--- config.mk ---
export PLATFORM = ihp-sg13g2
export DESIGN_NAME = melody_seq
export DESIGN_NICKNAME = d
export VERILOG_FILES = /design/src/rtl/melody_seq.sv
export SDC_FILE = /design/constraint.sdc
export NUM_CORES = 1
export LEC_CHECK = 0
export ABC_CLOCK_PERIOD_IN_PS = 6050
export BUFFER_PORTS_ARGS = -buffer_cell sg13g2_buf_4
export CAP_MARGIN = 20
export CORE_ASPECT_RATIO = 1.25
export CORE_MARGIN = 30
export CORE_UTILIZATION = 42
export DETAILED_ROUTE_END_ITERATION = 12
export GPL_TIMING_DRIVEN = 0
export SETUP_SLACK_MARGIN = 0.02
export SLEW_MARGIN = 25
export SYNTH_ARGS = -nofsm -noshare
export SYNTH_HDL_FRONTEND = slang
export SYNTH_SLANG_ARGS = --single-unit
--- constraint.sdc ---
create_clock -name clk -period 6.05 [get_ports clk]
set_input_delay 0.9075 -clock clk [delete_from_list [all_inputs] [get_ports clk]]
set_output_delay 0.9075 -clock clk [all_outputs]
set_load 0.005 [all_outputs]
--- src/rtl/melody_seq.sv ---
// melody_seq: table-driven melody sequencer feeding the clkgen/sine/dac tone chain.
// Plays (pitch, duration) entries one-shot or looped with tick-exact note timing.
module melody_seq #(
    parameter int PITCH_BITWIDTH = 9,
    parameter int DUR_BITWIDTH   = 13,
    parameter int ADDR_BITWIDTH  = 5,
    parameter int TICK_BITWIDTH  = 11
) (
    input  logic                      clk,
    input  logic                      reset,
    input  logic [TICK_BITWIDTH-1:0]  tick_maxval,
    input  logic                      wr_en,
    input  logic [ADDR_BITWIDTH-1:0]  wr_addr,
    input  logic [PITCH_BITWIDTH-1:0] wr_pitch,
    input  logic [DUR_BITWIDTH-1:0]   wr_duration,
    input  logic [ADDR_BITWIDTH:0]    length,
    input  logic                      loop_en,
    input  logic                      start,
    input  logic                      stop,
    output logic                      busy,
    output logic [PITCH_BITWIDTH-1:0] pitch,
    output logic                      gate,
    output logic                      note_start,
    output logic [ADDR_BITWIDTH-1:0]  note_index,
    output logic                      done
);

    localparam int DEPTH = 1 << ADDR_BITWIDTH;
    localparam int EW    = PITCH_BITWIDTH + DUR_BITWIDTH;
    localparam int LW    = ADDR_BITWIDTH + 1;

    typedef enum logic [1:0] {IDLE, FETCH, PLAY} state_t;

    state_t                      state;
    logic [EW-1:0]               mem [DEPTH];
    logic [EW-1:0]               rd_data;
    logic [ADDR_BITWIDTH-1:0]    rd_addr;
    logic [ADDR_BITWIDTH-1:0]    idx;
    logic [ADDR_BITWIDTH-1:0]    next_idx;
    logic [LW-1:0]               len_q;
    logic [LW-1:0]               len_clamp;
    logic                        loop_q;
    logic [TICK_BITWIDTH-1:0]    tick_ctr;
    logic [TICK_BITWIDTH-1:0]    tick_m;
    logic [DUR_BITWIDTH-1:0]     dur_ctr;
    logic [DUR_BITWIDTH-1:0]     dur_q;
    logic [PITCH_BITWIDTH-1:0]   rd_pitch;
    logic [DUR_BITWIDTH-1:0]     rd_dur;
    logic [DUR_BITWIDTH-1:0]     rd_dur_eff;
    logic                        tick;
    logic                        last;
    logic                        boundary;

    assign tick_m = (tick_maxval < TICK_BITWIDTH'(2))
                  ? TICK_BITWIDTH'(2) : tick_maxval;
    assign tick   = (tick_ctr == tick_m - TICK_BITWIDTH'(1));

    assign len_clamp = (length > LW'(DEPTH)) ? LW'(DEPTH) : length;
    assign last      = ({1'b0, idx} == len_q - LW'(1));
    assign next_idx  = last ? '0 : idx + ADDR_BITWIDTH'(1);
    assign boundary  = (state == PLAY) && tick
                     && (dur_ctr == dur_q - DUR_BITWIDTH'(1));

    // Entry 0 is read while idle; during a sequence the next note is prefetched.
    assign rd_addr    = (state == IDLE) ? '0 : next_idx;
    assign rd_pitch   = rd_data[EW-1:DUR_BITWIDTH];
    assign rd_dur     = rd_data[DUR_BITWIDTH-1:0];
    assign rd_dur_eff = (rd_dur == '0) ? DUR_BITWIDTH'(1) : rd_dur;

    // Note table: synchronous write, synchronous read-before-write, never cleared.
    always_ff @(posedge clk) begin
        if (wr_en) begin
            mem[wr_addr] <= {wr_pitch, wr_duration};
        end
        rd_data <= mem[rd_addr];
    end

    // Sequencer FSM with tick/duration counters and registered outputs.
    always_ff @(posedge clk) begin
        if (reset) begin
            state      <= IDLE;
            idx        <= '0;
            len_q      <= '0;
            loop_q     <= 1'b0;
            tick_ctr   <= '0;
            dur_ctr    <= '0;
            dur_q      <= '0;
            busy       <= 1'b0;
            pitch      <= '0;
            gate       <= 1'b0;
            note_start <= 1'b0;
            done       <= 1'b0;
        end else begin
            note_start <= 1'b0;
            done       <= 1'b0;
            if (stop) begin
                state    <= IDLE;
                idx      <= '0;
                tick_ctr <= '0;
                dur_ctr  <= '0;
                busy     <= 1'b0;
                pitch    <= '0;
                gate     <= 1'b0;
            end else begin
                unique case (state)
                    IDLE: begin
                        if (start && (length != '0)) begin
                            len_q  <= len_clamp;
                            loop_q <= loop_en;
                            idx    <= '0;
                            busy   <= 1'b1;
                            state  <= FETCH;
                        end
                    end
                    FETCH: begin
                        pitch      <= rd_pitch;
                        gate       <= (rd_pitch != '0);
                        dur_q      <= rd_dur_eff;
                        note_start <= 1'b1;
                        tick_ctr   <= '0;
                        dur_ctr    <= '0;
                        state      <= PLAY;
                    end
                    PLAY: begin
                        tick_ctr <= tick ? '0 : tick_ctr + TICK_BITWIDTH'(1);
                        if (boundary) begin
                            dur_ctr <= '0;
                            if (!last || loop_q) begin
                                idx        <= next_idx;
                                pitch      <= rd_pitch;
                                gate       <= (rd_pitch != '0);
                                dur_q      <= rd_dur_eff;
                                note_start <= 1'b1;
                            end else begin
                                state <= IDLE;
                                idx   <= '0;
                                busy  <= 1'b0;
                                pitch <= '0;
                                gate  <= 1'b0;
                                done  <= 1'b1;
                            end
                        end else if (tick) begin
                            dur_ctr <= dur_ctr + DUR_BITWIDTH'(1);
                        end
                    end
                    default: state <= IDLE;
                endcase
            end
        end
    end

    assign note_index = idx;

endmodule
Word level (Yosys, flattened, before mapping):

Memory sizes are Yosys's and may differ from the RTL's. A register that Yosys moved wholly into a read port is not among the register bits.
Cells that the tools add are included.

* register bits: 64
* bits in writable memories: 704
* input port bits: 50
* output and inout port bits: 18
* logic and storage cells: 91
* memories kept: 1

Memories
* mem: depth 32, bits a word 22, read ports 1, clocked after memory_dff 1, wr ports 1, RTL line 35 `logic [EW-1:0] mem [DEPTH];`

* $add $sub $neg: 6
* magnitude comparators: 2
* eq/ne operators: 10
* mux-type cells: 37
* bitwise operators: 3
* reduce and logical (&&, ||, !) cells: 20

Operators with widths (number)
* $mux 13: 5
* $pmux 13 s2: 2
* $mux 5: 5
* $mux 11: 2
* $pmux 11 s2: 1
* $mux 9: 2
* $pmux 9 s2: 1
* $add 13x1->13 const B: 1
* $eq 13x13->1: 1
* $logic_not 13->1: 1
* $sub 13x1->13 const B: 1
* $add 11x1->11 const B: 1
* $eq 11x11->1: 1
* $lt 11x2->1 const B: 1
* $sub 11x1->11 const B: 1
* $mux 1: 10
* $pmux 5 s2: 1
* $reduce_and 3->1: 3
* $reduce_bool 9->1: 1
* $reduce_and 4->1: 2
* $eq 5x6->1: 1
* $gt 6x6->1 const B: 1
* $mux 2: 3
* $mux 6: 1
* 19 further kinds: 29

Logic depth before layout (Yosys ltp):

* word-level depth: 8
* depth in mapped cells: 15
* depth with buffers taken out: 9

Least setup slack after synthesis:

Ideal clock, no wire load.

* kind: input to register
* from: in tick_maxval[9]
* to: reg dur_q[10]
* library setup time: 0.122 ns
* arrival: 2.515 ns
* required time: 5.928 ns
* path slack: 3.413 ns
* cell stages on the path: 13
* path buffers: 4
* cells stage by stage: buf_4 -> or4_1 -> buf_4 -> nor4_2 -> o21ai_1 -> a221oi_1 -> nand3_1 -> nor4_2 -> buf_8 -> a21oi_2 -> nor2_2 -> buf_8 -> mux2_1

* longest elaborated chain between the ends: 8

RTL lines
* start: declaration: RTL line 11 `input logic [TICK_BITWIDTH-1:0] tick_maxval,`
* $lt 11x2->1: RTL line 54 `assign tick_m = (tick_maxval < TICK_BITWIDTH'(2))`
* $mux 11 *: RTL line 55 `? TICK_BITWIDTH'(2) : tick_maxval;`
* $sub 11x1->11 *: RTL line 56 `assign tick = (tick_ctr == tick_m - TICK_BITWIDTH'(1));`
* $eq 11x11->1 *: RTL line 56
* $logic_and 1x1->1 *: RTL line 61 `assign boundary = (state == PLAY) && tick`
* $logic_and 1x1->1 *: RTL line 62 `&& (dur_ctr == dur_q - DUR_BITWIDTH'(1));`
* $ne 2x2->1 (no line) *
* $reduce_and 4->1 (no line) *
* end signal: assignment: RTL line 118 `dur_q <= rd_dur_eff;`
* end signal: assignment: RTL line 132 `dur_q <= rd_dur_eff;`
* end: declaration: RTL line 46 `logic [DUR_BITWIDTH-1:0] dur_q;`

Every way passes the cells marked *; elsewhere a longest branch is shown, timed or not.
A chain may end at the register's enable or synchronous reset.

Worst setup path in the final report:

* from: reg idx[1], in the netlist note_index[1]
* to: reg rd_data[4] (read register of mem)

* longest elaborated chain between the ends: 3
* elaborated cells between the ends (all ways): 4
* those cells by class: add/sub (1); eq/ne (1); mux (2)

RTL lines
* start: declaration: RTL line 38 `logic [ADDR_BITWIDTH-1:0] idx;`
* start signal: assignment: RTL line 129 `idx <= next_idx;`
* $add 5x1->5 / $eq 5x6->1 (equally long branches): RTL line 60, 59
* $mux 5 *: RTL line 60 `assign next_idx = last ? '0 : idx + ADDR_BITWIDTH'(1);`
* $mux 5 *: RTL line 65 `assign rd_addr = (state == IDLE) ? '0 : next_idx;`
* end: declaration: RTL line 36 `logic [EW-1:0] rd_data;`

Marked as above.

==> impl_metrics.py <==
metrics = {
    "yosys": {
        "ys_types": 35,
        "ys.flop_type": "dfrbpq_1",
        "synth_cells": 3541,
        "netlist_area_um2": 71100,
        "ys_seq_area_share_pct": 54.4,
        "yosys_register_bits": 790,
        "avgSynthCellArea_um2": 20.1,
        "yosys_warnings": 1,
    },
    "timing": {
        "rsz0062_at_grt": "no",
        "setup_violations": 0,
        "drv_fanout": 1,
        "timing.final.crit_share_pct": 75.1,
        "tightest_slew_ps": 824,
        "setup_tns_ps": 0,
        "max_freq_ghz": 0.220,
        "setup_ws_ps": 1500,
        "relSlewSlack_pct": 67.1,
        "worst_hold_slack_ps": 306,
        "finalClockSkew_ps": 18.2,
        "final-hold-violation-count": 0,
        "final.min_clock_period_ps": 4550,
        "slew_violations": 0,
    },
    "place": {
        "io_buffers": 31,
        "post-place-ws_ps": 1780,
        "routabilityCongestion": 0.527,
        "dpl.hpwl_um": 188000,
    },
    "global_route": {
        "antenna_found_initial": 5,
        "grt_pass1_vias": 30800,
        "gr-usage-metal2_pct": 30.5,
        "grtUsagemetal4_pct": 4.01,
        "grtUsagemetal3_pct": 20.2,
        "grt_max_degree": 17,
        "grt_pass1_wl_um": 310000,
        "grt_use_total_pct": 13.4,
        "gr-total-overflow": 0,
        "busiest_layer": "Metal2",
    },
    "route": {
        "ant_nets": 0,
        "route.metal4.wl_um": 33600,
        "wire_per_inst_um": 49.5,
        "wl_metal3_um": 98000,
        "route.detailed.drc": 0,
        "vias": 32600,
        "metal2_length_um": 103000,
        "firstDrtPassIters": 5,
        "routed_via_density": 6.83,
        "totalWireLength_um": 236000,
        "drt_iter0_drc": 3333,
    },
    "die": {
        "die_w_um": 428,
        "io_pins": 68,
        "die_y_um": 520,
        "dieArea_um2": 223000,
        "initial_core_util_pct": 42.3,
        "placementRows": 121,
        "taps": 0,
        "core-area_um2": 168000,
    },
    "setup_path": {
        "criticalPathCategory": "reg -> reg",
        "crit_required_ps": 6120,
        "path_max_fanout": 8,
        "setup.worst_path.start": "note_index[1]",
        "r2r_start": "note_index[1]",
        "worstSetupStartpointType": "flop",
        "cp-end-kind": "flop",
        "cp_data_arrival_time_ps": 4620,
    },
    "clocking": {
        "cts_tree": "done",
        "clock_sinks": 790,
        "cts_resized": 0,
        "clk_latency_ps": 370,
        "root_buffer": "buf_16",
        "h-tree-depth": 4,
        "hold_buffers": 0,
        "cts_setup_buffers": 0,
        "clk_pin_slew_worst_paths_ps": 30,
        "cts_buffers": 116,
        "clockBufferDepth": 3,
    },
    "outcome": {
        "violations": "max-fanout violations",
        "outcome": "finished, violations left",
    },
    "pwr": {
        "clkPwrFrac_pct": 32.7,
        "intPower_w": 0.0120,
        "p_leak_nw": 5720,
        "vdd_drop_max_v": 0.00347,
        "power.switching_w": 0.00253,
        "cellPowerDensity_nw_per_um2": 171,
        "power_switching_share_pct": 17.4,
        "power_frac_seq_pct": 59.2,
        "total_power_w": 0.0146,
        "combPwrFrac_pct": 8.1,
    },
    "min_path": {
        "hold_path_class": "reg -> reg",
        "min_from": "mem[29][16]",
    },
    "layout": {
        "fin_nets": 4806,
        "area_growth_pct": 19.8,
        "drive_gt1_share_pct": 6.40,
        "n_fill_cell": 9216,
    },
    "run": {
        "maxCapViolCount": 0,
    },
}
==> final timing paths <==
check | endpoint | slack [ps] | cells after the start
min reg2reg | mem[29][16] | 310 | 2
max | rd_data[4] | 1500 | 17
max reg2reg | rd_data[4] | 1500 | 17
min | mem[29][16] | 310 | 2
==> state kept, by name (all words and copies together), names as in the netlist <==
| register | cells |
|---|---|
| busy | 1 |
| loop_q | 1 |
| dur_q | 13 |
| len_q | 6 |
| note_index | 5 |
| done | 1 |
| tick_ctr | 11 |
| gate | 1 |
| mem | 704 |
| state | 2 |
| pitch | 9 |
| dur_ctr | 13 |
| note_start | 1 |
| rd_data | 22 |
==> per-layer routing <==
layer / vias up / share of wire (%)
Metal5: - / 0.87
Metal4: 156 / 14
Metal3: 2211 / 41
Metal2: 15500 / 43
Metal1: 14700 / -
==> placed cells by master (no fill, tap or decap), types with 48 or more instances in the layout <==
cell and count:
mux2_1 792, nand3_1 100, a21oi_1 137, buf_2 79, tiehi 790, nor2_1 163
buf_4 62, o21ai_1 228, a21o_1 50, nand2_1 222, a221oi_1 58, buf_1 569
a22oi_1 79, dfrbpq_1 790, nor3_1 70, inv_1 88, nand4_1 48, buf_16 129
==> layout make-up <==
type	count	area, µm²	share of cell area [%]
timing repair buffer	308	2460	2.89
tie	790	5730	6.73
multi-input combinational	2247	28300	33.3
clock buffer	129	5850	6.87
inverter	88	479	0.562
clock inverter	1	7.26	0.00852
buffer	415	3590	4.22
antenna	3	16.3	0.0192
sequential	790	38700	45.4
==> per-stage QoR <==
| stage | cells | utilization [%] | cell area, µm² |
|---|---|---|---|
| after floorplan | 4330 | - | 76800 |
| after global placement | 4361 | 45.9 | 77300 |
| after detailed placement | 4638 | 47.1 | 79300 |
| after CTS | 4768 | 50.6 | 85100 |
| after global routing | 4768 | 50.6 | 85100 |
| final | 4771 | 50.6 | 85200 |
==> synth_stat cells, drive strengths merged, types with 12 or more instances <==
library cell,count,area share [%]
and2,46,0.59
nor4,34,0.64
nor3,75,1.0
buf,415,5.1
nand3b,22,0.39
nand2,223,2.3
nand4,48,0.74
a22oi,79,1.2
and3,14,0.25
a21o,50,0.89
or3,16,0.29
a21oi,138,1.8
xnor2,28,0.57
a221oi,58,1.2
nor2b,43,0.55
or2,12,0.15
xor2,15,0.31
mux2,792,20
nand3,100,1.3
inv,88,0.67
nor2,169,1.8
dfrbpq,790,54
o21ai,228,2.9
nand2b,40,0.51
==> power groups by stage <==
stage / Combinational (W) / Sequential, W / Clock, W
floorplan: 0.000880 / 0.00854 / 0
global placement: 0.00108 / 0.00864 / 0
detailed placement: 0.00114 / 0.00867 / 0
CTS: 0.00115 / 0.00861 / 0.00471
global route: 0.00128 / 0.00868 / 0.00489
finish: 0.00118 / 0.00863 / 0.00476
==> cell families after synthesis <==
group | share of synthesized area [%]
xor gates and xnor gates | 0.878
DFF | 54.4
AOI/OAI and AO/OA | 7.96
muxes | 20.2
buffers and inverters | 5.73
other | 0.0102
and+or+nand+nor | 10.8
==> critical path: stages (launching register included) <==
cell      delay, ps
dfrbpq_1        200
buf_4           120
buf_1           180
and2_1          130
buf_2           110
xnor2_1         290
buf_2           180
buf_1           310
buf_2           220
buf_1           370
buf_4           230
buf_1           340
buf_1           300
buf_1           460
nand2_1         130
nand3_1          60
nand3_1         110
a221oi_1        500
No activity file was read; power rests on OpenSTA's default activity.
